`src/rtl/sound_pkg.sv`:
```
// Shared sound constants: clock, note width, note pitches and effect type codes.
package sound_pkg;

  localparam int CLK_FREQ = 50_000_000;
  localparam int NOTE_W   = 14;

  // Note pitches in Hz (rounded to the nearest integer).
  localparam logic [NOTE_W-1:0] B3 = 14'd247;
  localparam logic [NOTE_W-1:0] F4 = 14'd349;
  localparam logic [NOTE_W-1:0] G5 = 14'd784;
  localparam logic [NOTE_W-1:0] C6 = 14'd1047;
  localparam logic [NOTE_W-1:0] D6 = 14'd1175;
  localparam logic [NOTE_W-1:0] E6 = 14'd1319;
  localparam logic [NOTE_W-1:0] F6 = 14'd1397;
  localparam logic [NOTE_W-1:0] G6 = 14'd1568;
  localparam logic [NOTE_W-1:0] B6 = 14'd1976;
  localparam logic [NOTE_W-1:0] C7 = 14'd2093;

  // Sound effect classes shared between the sequencer and the synth.
  typedef enum logic [1:0] {
    TYPE_START   = 2'd0,
    TYPE_DROP    = 2'd1,
    TYPE_ERROR   = 2'd2,
    TYPE_VICTORY = 2'd3
  } sfx_type_e;

endpackage

```
`src/rtl/tone_synth_if.sv`:
```
// Sequencer-to-synth link: requested note and enable in, buzzer and busy out.
interface tone_synth_if #(
  parameter int NOTE_W = sound_pkg::NOTE_W
);
  logic [NOTE_W-1:0] note;
  logic              enable;
  logic              buzzer_out;
  logic              busy;

  modport master (output note, enable, input buzzer_out, busy);
  modport slave  (input note, enable, output buzzer_out, busy);
endinterface

```
`src/rtl/tone_synth_seq_divider.sv`:
```
// Unsigned restoring divider, one quotient bit per cycle; start while busy restarts.
module seq_divider #(
  parameter int DIV_W = 25,
  parameter int DSR_W = 14
) (
  input  logic             clk,
  input  logic             rst,
  input  logic             start,
  input  logic             abort,
  input  logic [DIV_W-1:0] dividend,
  input  logic [DSR_W-1:0] divisor,
  output logic             busy,
  output logic             done,
  output logic [DIV_W-1:0] quotient
);
  localparam int CNT_W = $clog2(DIV_W + 1);

  logic [CNT_W-1:0] cnt;
  logic [DSR_W-1:0] rem;
  logic [DSR_W-1:0] dsr;
  logic [DSR_W:0]   trial;

  // Quotient register doubles as the dividend shift register.
  assign trial = {rem, quotient[DIV_W-1]};

  // Iteration: abort beats start, start beats an ongoing step.
  always_ff @(posedge clk or posedge rst) begin
    if (rst) begin
      busy     <= 1'b0;
      done     <= 1'b0;
      cnt      <= '0;
      rem      <= '0;
      dsr      <= '0;
      quotient <= '0;
    end else begin
      done <= 1'b0;
      if (abort) begin
        busy <= 1'b0;
        cnt  <= '0;
      end else if (start) begin
        busy     <= 1'b1;
        cnt      <= CNT_W'(DIV_W);
        quotient <= dividend;
        rem      <= '0;
        dsr      <= divisor;
      end else if (busy) begin
        if (trial >= {1'b0, dsr}) begin
          rem      <= DSR_W'(trial - {1'b0, dsr});
          quotient <= {quotient[DIV_W-2:0], 1'b1};
        end else begin
          rem      <= trial[DSR_W-1:0];
          quotient <= {quotient[DIV_W-2:0], 1'b0};
        end
        cnt <= cnt - CNT_W'(1);
        if (cnt == CNT_W'(1)) begin
          busy <= 1'b0;
          done <= 1'b1;
        end
      end
    end
  end
endmodule

```
`src/rtl/tone_synth.sv`:
```
// Note (Hz) to 50%-duty square wave; new pitches swap in only at toggle boundaries.
module tone_synth #(
  parameter int CLK_FREQ = sound_pkg::CLK_FREQ,
  parameter int NOTE_W   = sound_pkg::NOTE_W,
  parameter int MIN_NOTE = 20
) (
  input logic         clk,
  input logic         rst,
  tone_synth_if.slave bus
);
  import sound_pkg::*;

  localparam int DIV_W = $clog2(CLK_FREQ/2 + 1);

  logic [NOTE_W-1:0] latched_note;
  logic              en_q, cap, silent_cap;
  logic              div_busy, div_done;
  logic [DIV_W-1:0]  quot, hp_q;
  logic [DIV_W-1:0]  half_period, phase_cnt, pending_hp;
  logic              square, pend_vld;
  logic [DIV_W-1:0]  hp_n, cnt_n, php_n;
  logic              sq_n, pend_n;

  // New request: note differs from the latched one, or first enabled cycle.
  assign cap        = bus.enable && (!en_q || bus.note != latched_note);
  assign silent_cap = cap && (bus.note < NOTE_W'(MIN_NOTE));
  // Notes above CLK_FREQ/2 divide to zero; play the fastest possible tone instead.
  assign hp_q       = (quot == '0) ? DIV_W'(1) : quot;
  assign bus.busy   = div_busy;

  seq_divider #(.DIV_W(DIV_W), .DSR_W(NOTE_W)) u_div (
    .clk      (clk),
    .rst      (rst),
    .start    (cap && !silent_cap),
    .abort    (!bus.enable || silent_cap),
    .dividend (DIV_W'(CLK_FREQ/2)),
    .divisor  (bus.note),
    .busy     (div_busy),
    .done     (div_done),
    .quotient (quot)
  );

  // Next tone state: silence, pending capture, and boundary-aligned period swap.
  always_comb begin
    hp_n   = half_period;
    cnt_n  = phase_cnt;
    sq_n   = square;
    pend_n = pend_vld;
    php_n  = pending_hp;
    if (!bus.enable || silent_cap) begin
      hp_n   = '0;
      cnt_n  = '0;
      sq_n   = 1'b0;
      pend_n = 1'b0;
    end else begin
      if (cap) pend_n = 1'b0;
      // A result finishing on the same cycle as a new request is stale.
      if (div_done && !cap) begin
        pend_n = 1'b1;
        php_n  = hp_q;
      end
      if (half_period == '0) begin
        if (pend_n) begin
          hp_n   = php_n;
          cnt_n  = '0;
          sq_n   = 1'b1;
          pend_n = 1'b0;
        end
      end else if (phase_cnt == half_period - DIV_W'(1)) begin
        cnt_n = '0;
        sq_n  = ~square;
        if (pend_n) begin
          hp_n   = php_n;
          pend_n = 1'b0;
        end
      end else begin
        cnt_n = phase_cnt + DIV_W'(1);
      end
    end
  end

  // Tone state registers; buzzer is registered from next-state values.
  always_ff @(posedge clk or posedge rst) begin
    if (rst) begin
      en_q           <= 1'b0;
      latched_note   <= '0;
      half_period    <= '0;
      phase_cnt      <= '0;
      square         <= 1'b0;
      pending_hp     <= '0;
      pend_vld       <= 1'b0;
      bus.buzzer_out <= 1'b0;
    end else begin
      en_q <= bus.enable;
      if (!bus.enable)  latched_note <= '0;
      else if (cap)     latched_note <= bus.note;
      half_period    <= hp_n;
      phase_cnt      <= cnt_n;
      square         <= sq_n;
      pending_hp     <= php_n;
      pend_vld       <= pend_n;
      bus.buzzer_out <= bus.enable & sq_n & (hp_n != '0);
    end
  end
endmodule

```
`src/flat_wrapper.sv`:
```
// flat-port wrapper written by rule: the top's interface ports become plain ports
module tone_synth_flat import sound_pkg::*;
#(
  parameter int CLK_FREQ = sound_pkg::CLK_FREQ,
  parameter int NOTE_W   = sound_pkg::NOTE_W,
  parameter int MIN_NOTE = 20
)
  (clk, rst, bus_note, bus_enable, bus_buzzer_out, bus_busy);
  tone_synth_if #(.NOTE_W(NOTE_W)) bus_i ();
  input logic clk;
  input logic rst;
  input wire logic [$bits(bus_i.note)-1:0] bus_note;
  input wire logic [$bits(bus_i.enable)-1:0] bus_enable;
  output wire logic [$bits(bus_i.buzzer_out)-1:0] bus_buzzer_out;
  output wire logic [$bits(bus_i.busy)-1:0] bus_busy;
  assign bus_i.note = bus_note;
  assign bus_i.enable = bus_enable;
  assign bus_buzzer_out = bus_i.buzzer_out;
  assign bus_busy = bus_i.busy;
  tone_synth #(.CLK_FREQ(CLK_FREQ), .NOTE_W(NOTE_W), .MIN_NOTE(MIN_NOTE)) u_core (.clk(clk), .rst(rst), .bus(bus_i));
endmodule
```
`config.mk`:
```
export PLATFORM = asap7
export DESIGN_NAME = tone_synth_flat
export DESIGN_NICKNAME = d
export VERILOG_FILES = /design/src/rtl/sound_pkg.sv /design/src/rtl/tone_synth_if.sv /design/src/rtl/tone_synth_seq_divider.sv /design/src/rtl/tone_synth.sv /design/src/flat_wrapper.sv
export SDC_FILE = /design/constraint.sdc
export NUM_CORES = 1
export LEC_CHECK = 0
export ABC_AREA = 1
export BUFFER_PORTS_ARGS = -buffer_cell BUFx2_ASAP7_75t_R
export CORE_MARGIN = 3
export CORE_UTILIZATION = 25
export CORNER = BC
export CTS_BUF_LIST = BUFx4_ASAP7_75t_R BUFx8_ASAP7_75t_R
export CTS_CLUSTER_SIZE = 10
export DETAILED_ROUTE_END_ITERATION = 16
export SYNTH_ARGS = -nofsm -noshare
export SYNTH_HDL_FRONTEND = slang
export SYNTH_SLANG_ARGS = --single-unit
```
`constraint.sdc`:
```
# times in ps, capacitances in fF
create_clock -name clk -period 620 [get_ports clk]
set_input_delay 124 -clock clk [delete_from_list [all_inputs] [get_ports clk]]
set_output_delay 124 -clock clk [all_outputs]
set_load 1 [all_outputs]
```
* Yosys cells after proc, flatten, opt, wreduce, memory -nomap -nowiden
Index checks and enable logic that the tools add are counted.
** Word-level totals
- Register bits :: 153
- Output and inout bits :: 2
- Word-level logic and storage cells :: 85
** Operators by class
- Add/subtract/negate cells :: 4
- Order comparisons :: 2
- Equality and inequality tests :: 5
- Multiplexer cells :: 39
- Bitwise gates (word level) :: 4
- Reduce and logical (&&, ||, !) cells :: 17
** Operator list (number)
- $mux 25 :: 12
- $mux 14 :: 5
- $logic_not 25->1 :: 2
- $add 25x1->25 const B :: 1
- $eq 25x25->1 :: 1
- $reduce_bool 25->1 :: 1
- $sub 25x1->25 const B :: 1
- $mux 1 :: 19
- $ge 15x14->1 :: 1
- $mux 5 :: 3
- $lt 14x5->1 const B :: 1
- $ne 14x14->1 :: 1
- $sub 14x14->14 :: 1
- $eq 5x1->1 const B :: 1
- $sub 5x1->5 const B :: 1
- $logic_and 1x1->1 :: 4
- $logic_not 1->1 :: 4
- $reduce_and 2->1 :: 2
- $ne 3x2->1 const B :: 1
- $reduce_bool 3->1 :: 1
- $and 1x1->1 :: 2
- $logic_or 1x1->1 :: 2
- $ne 2x1->1 const B :: 1
- $not 1->1 :: 2
- $reduce_bool 2->1 :: 1

* Logic depth before layout (Yosys ltp)
- Depth after elaboration :: 13
- Depth in mapped cells :: 22
- Mapped depth without buffers :: 21

* Hierarchy
A second synthesis with hierarchy kept.
** Second synthesis, totals
- Cell total of the unflattened synthesis :: 1364
- Area, all modules :: 172.569 sq um
** By module, submodules not included
- tone_synth :: instances 1, cells each 838, area each 105.661 sq um
- seq_divider :: instances 1, cells each 526, area each 66.908 sq um

* Least setup slack after synthesis
OpenSTA, ideal clock, no wires.
- Path kind :: input to register
- Start point :: in bus_note[4]
- End point :: reg u_core.bus.buzzer_out (netlist name)
- Library setup time :: 15.0 ps
- Arrival :: 381.9 ps
- Required time :: 605.0 ps
- Path slack :: 223.1 ps
- Stages :: 19
- Buffers on the path :: 2
- Cells stage by stage :: BUFx3 -> NOR2x1 -> AO21x1 -> NOR2x1 -> NAND2x1 -> NOR2x1 -> AOI21x1 -> NOR2x2 -> BUFx3 -> NAND2x1 -> OAI21x1 -> AND2x2 -> AOI21x1 -> NAND2x1 -> NAND2x1 -> NOR2x1 -> NAND2x1 -> NOR2x1 -> AOI21x1
** Between the ends
- Word-level cells in the longest chain between the ends :: 13
- Elaborated cells between the ends (all ways) :: 22
** RTL lines
- start: declaration :: line flat_wrapper.sv:12 : input wire logic [$bits(bus_i.note)-1:0] bus_note;
- $ne 14x14->1 :: line tone_synth.sv:25 : assign cap = bus.enable && (!en_q || bus.note != latched_note);
- $logic_or 1x1->1 :: line tone_synth.sv:25
- $logic_and 1x1->1 :: line tone_synth.sv:25
- $logic_not 1->1 :: line tone_synth.sv:58 : if (div_done && !cap) begin
- $logic_and 1x1->1 :: line tone_synth.sv:58
- $mux 1 :: line tone_synth.sv:58
- $mux 1 :: line tone_synth.sv:50 : if (!bus.enable || silent_cap) begin
- $mux 25 :: line tone_synth.sv:63, tone_synth.sv:72
- $mux 25 :: line tone_synth.sv:69 : end else if (phase_cnt == half_period - DIV_W'(1)) begin
- $mux 25 :: line tone_synth.sv:62 : if (half_period == '0) begin
- $mux 25 :: line tone_synth.sv:50
- $reduce_bool 25->1 :: line tone_synth.sv:102 : bus.buzzer_out <= bus.enable & sq_n & (hp_n != '0);
- $and 1x1->1 * :: line tone_synth.sv:102
Every way passes the cells marked *; elsewhere a longest branch is shown, timed or not. The select of a mux whose other input is x is not followed.
A chain may end at the register's enable or synchronous reset.

* Worst setup path after layout
- Start point :: reg u_core.u_div.quotient[24]
- End point :: reg u_core.u_div.rem[2]
** Between the ends
- Word-level cells in the longest chain between the ends :: 4
- Elaborated cells between the ends (all ways) :: 5
** RTL lines
- start: declaration :: line tone_synth_seq_divider.sv:14 : output logic [DIV_W-1:0] quotient
- start signal: assignment :: line tone_synth_seq_divider.sv:43 : quotient <= dividend;
- start signal: assignment :: line tone_synth_seq_divider.sv:49 : quotient <= {quotient[DIV_W-2:0], 1'b1};
- start signal: assignment :: line tone_synth_seq_divider.sv:52 : quotient <= {quotient[DIV_W-2:0], 1'b0};
- $sub 14x14->14 / $ge 15x14->1 (equally long branches) :: line tone_synth_seq_divider.sv:48, tone_synth_seq_divider.sv:47
- $mux 14 * :: line tone_synth_seq_divider.sv:47 : if (trial >= {1'b0, dsr}) begin
- $mux 14 * :: line tone_synth_seq_divider.sv:46 : end else if (busy) begin
- $mux 14 * :: line tone_synth_seq_divider.sv:40 : end else if (start) begin
- end signal: assignment :: line tone_synth_seq_divider.sv:48 : rem <= DSR_W'(trial - {1'b0, dsr});
- end signal: assignment :: line tone_synth_seq_divider.sv:51 : rem <= trial[DSR_W-1:0];
- end: declaration :: line tone_synth_seq_divider.sv:19 : logic [DSR_W-1:0] rem;
Marked as above.

==> results_dict.tcl <==
set metrics [dict create \
    status "finished clean" \
    grt_pass1_vias 9639 \
    cts_tree "built" \
    syn_avg_cell_area_um2 0.133 \
    cts_setup_buffers 0 \
    grt_usage_pct 3.91 \
    seq_power_share_pct 39.2 \
    hold_violations 0 \
    die_w_um 31.2 \
    combPwrFrac_pct 18.5 \
    final.period_utilization_pct 76.3 \
    nets 1369 \
    drtIter0Drc 277 \
    vias_per_cell 6.56 \
    worstMarginPinSlew_ps 163 \
    startpoint_type "register" \
    hold_class "reg -> reg" \
    ant_nets 0 \
    clock-sinks 153 \
    max-vdd-ir-drop_mv 1.71 \
    ys_types 42 \
    clk_latency_ps 51 \
    vias 10442 \
    final_cell_mix "INVx1, DFFASRHQNx1, TIEHIx1" \
    relSlewSlack_pct 49.0 \
    top_usage_layer "M2" \
    m3_usage_pct 7.88 \
    grtUsagem4_pct 1.14 \
    wl_m3_mm 1.57 \
    cp_max_fo 21 \
    routed-wl-m4_um 206 \
    hpwl_mm 2.38 \
    max_freq_mhz 2110 \
    postLayoutCellArea_um2 175 \
    synthesis.area_um2 159 \
    p_per_area_nw_per_um2 4080 \
    grt_remaining_overflow 0 \
    fin_setup_tns_ps 0 \
    place_area_um2 171 \
    grt_max_degree 92 \
    min_period_ps 473 \
    fp-row-count 92 \
    grtUsagem2_pct 9.33 \
    place_congestion 0.553 \
    dr.pass1.iters 4 \
    fill_cells 2714 \
    area_growth_pct 10.5 \
    grt_setup_unrepaired "false" \
    p_leak_nw 90.2 \
    wl_per_cell_um 1.98 \
    intPower_uw 474 \
    start_util_pct 25.4 \
    maxCapViolCount 0 \
    ctsHoldBuffers 0 \
    maxSlewViolCount 0 \
    grt_pass1_wl_mm 5.01 \
    synth-async-reset-ratio_pct 100 \
    synth-seq-area-share_pct 36.5 \
    core_um2 625 \
    final_common_cell "INVx1" \
    ys_ff_latch 153 \
    routed_wirelength_mm 3.16 \
    worst_ep_arrival_time_ps 515 \
    io_buffers 18 \
    synthCells 1192 \
    root_buffer "BUFx8" \
    m2Wirelength_mm 1.35 \
    cts_made_buffers 17 \
    switchingPower_uw 241 \
    critPathKind "reg -> reg" \
    clock_skew_ps 4.61 \
    clkTransAtPathRegs_ps 14 \
    drcViolationCount 0 \
    drive_above_1_share_pct 19.7 \
    worstPathRequired_ps 662 \
    ys_warn_count 1 \
    cts.htree.levels 4 \
    setup_viol 0 \
    cts.path.max_buffers 2 \
    io_pins 19 \
    die_height_um 31.2 \
    p_clk_share_pct 42.3 \
    switching_share_pct 33.7 \
    dieArea_um2 974 \
    end_kind "register" \
    diodes 0 \
    ctsResizeCount 0 \
    dominantRegCellSynth "DFFASRHQNx1" \
]
## Yosys cell counts, types with 4 or more instances
| cell type | n | share of area, % |
|---|---|---|
| NOR2x2 | 15 | 1.4 |
| OR5x1 | 5 | 0.37 |
| NOR3x1 | 6 | 0.61 |
| BUFx6f | 5 | 0.46 |
| BUFx2 | 31 | 1.4 |
| XNOR2x2 | 29 | 2.9 |
| OAI22x1 | 21 | 1.9 |
| AOI22x1 | 12 | 1.1 |
| AND4x1 | 8 | 0.51 |
| OAI21x1 | 71 | 5.2 |
| NOR2x1 | 145 | 8.0 |
| BUFx3 | 8 | 0.44 |
| DFFASRHQNx1 | 153 | 37 |
| AO21x1 | 72 | 4.0 |
| AO221x1 | 4 | 0.37 |
| XOR2x2 | 51 | 5.2 |
| NAND2x2 | 13 | 1.2 |
| AOI21x1 | 38 | 2.8 |
| FAx1 | 4 | 0.51 |
| AO22x1 | 7 | 0.58 |
| AND2x2 | 60 | 3.3 |
| NAND2x1 | 147 | 8.1 |
| OR2x2 | 8 | 0.44 |
| INVx1 | 170 | 4.7 |
| AO32x1 | 24 | 1.8 |
| INVx2 | 4 | 0.15 |
| OA21x2 | 18 | 1.2 |
| NAND3x1 | 20 | 2.0 |
| AND3x1 | 25 | 1.4 |
## worst paths after layout
path,startpoint,endpoint,slack (ps),cells after the start
worst max-delay path,u_core.u_div.quotient[24],u_core.u_div.rem[2],147,21
worst min-delay path,u_core.u_div.rem[13],u_core.u_div.rem[13],40,1
worst max register to register,u_core.u_div.quotient[24],u_core.u_div.rem[2],147,21
worst min register to register,u_core.u_div.rem[13],u_core.u_div.rem[13],40,1
max in group asynchronous,rst,u_core.phase_cnt[11],365,4
min in group asynchronous,rst,u_core.latched_note[2],96,2
## sequential cells by signal, summed over array words and instances, names as in the netlist
signal,count
u_core.bus.buzzer_out,1
u_core.half_period,25
u_core.pend_vld,1
u_core.u_div.done,1
u_core.u_div.busy,1
u_core.pending_hp,25
u_core.u_div.cnt,5
u_core.u_div.rem,14
u_core.u_div.dsr,14
u_core.phase_cnt,25
u_core.square,1
u_core.u_div.quotient,25
u_core.en_q,1
u_core.latched_note,14
## metal layers
metal	vias up	share of wire, %
M7	-	0
M6	0	0
M5	0	0.95
M4	31	6.5
M3	393	50
M2	6031	43
M1	3987	-
## area by class of cell
type | instances | area, um2 | share of cell area (%)
Sequential cell | 153 | 58.0 | 33.1
Tap cell | 231 | 6.74 | 3.84
Clock buffer | 21 | 3.53 | 2.01
Clock inverter | 11 | 0.875 | 0.499
Tie cell | 153 | 6.69 | 3.82
Multi-Input combinational cell | 819 | 89.2 | 50.8
Inverter | 174 | 7.70 | 4.39
Timing Repair Buffer | 30 | 2.71 | 1.55
## kinds of logic after synthesis
logic type | count (synthesis) | synth area share (%)
flip-flops | 153 | 36.5
XOR/XNOR | 81 | 8.19
other | 1 | 0.0275
adder cells (fa/ha/maj) | 6 | 0.679
AO/OA/AOI/OAI | 271 | 19.3
buffers and inverters | 219 | 7.30
AND/OR/NAND/NOR | 461 | 28.0
## per-stage QoR
step / cells / power (mW) / utilization [%] / setup slack (ps) / hold slack, ps
after floorplan: 1344 / 0.402 / - / 209 / 36.9
after global placement: 1558 / 0.416 / 27.3 / 152 / 38.7
after detailed placement: 1559 / 0.417 / 27.3 / 150 / 39.4
after CTS: 1591 / 0.719 / 28.0 / 147 / 39.7
after global routing: 1592 / 0.739 / 28.1 / 127 / 40.8
final: 1592 / 0.715 / 28.1 / 147 / 39.6
## power groups by stage
stage                     sequential [mW]  combinational (mW)  clock [mW]
final                               0.280               0.132       0.302
after global routing                0.281               0.139       0.319
after CTS                           0.281               0.131       0.307
after floorplan                     0.285               0.116           0
after detailed placement            0.286               0.131           0
after global placement              0.286               0.130           0
## worst max-delay path, stage by stage (launching register included)
cell and delay, ps:
DFFASRHQNx1 55, INVx1 18, NOR2x1 13, FAx1 17
INVx1 12, FAx1 17, INVx1 13, FAx1 17
INVx1 15, FAx1 26, NAND2x1 11, AOI21x1 12
AND3x1 20, AOI211x1 12, NOR2x1 10, OA22x2 19
AND3x1 23, NAND2x1 16, NAND2x1 62, INVx1 43
OAI21x1 19, OAI22x1 12
(Power assumes the default switching activity.)
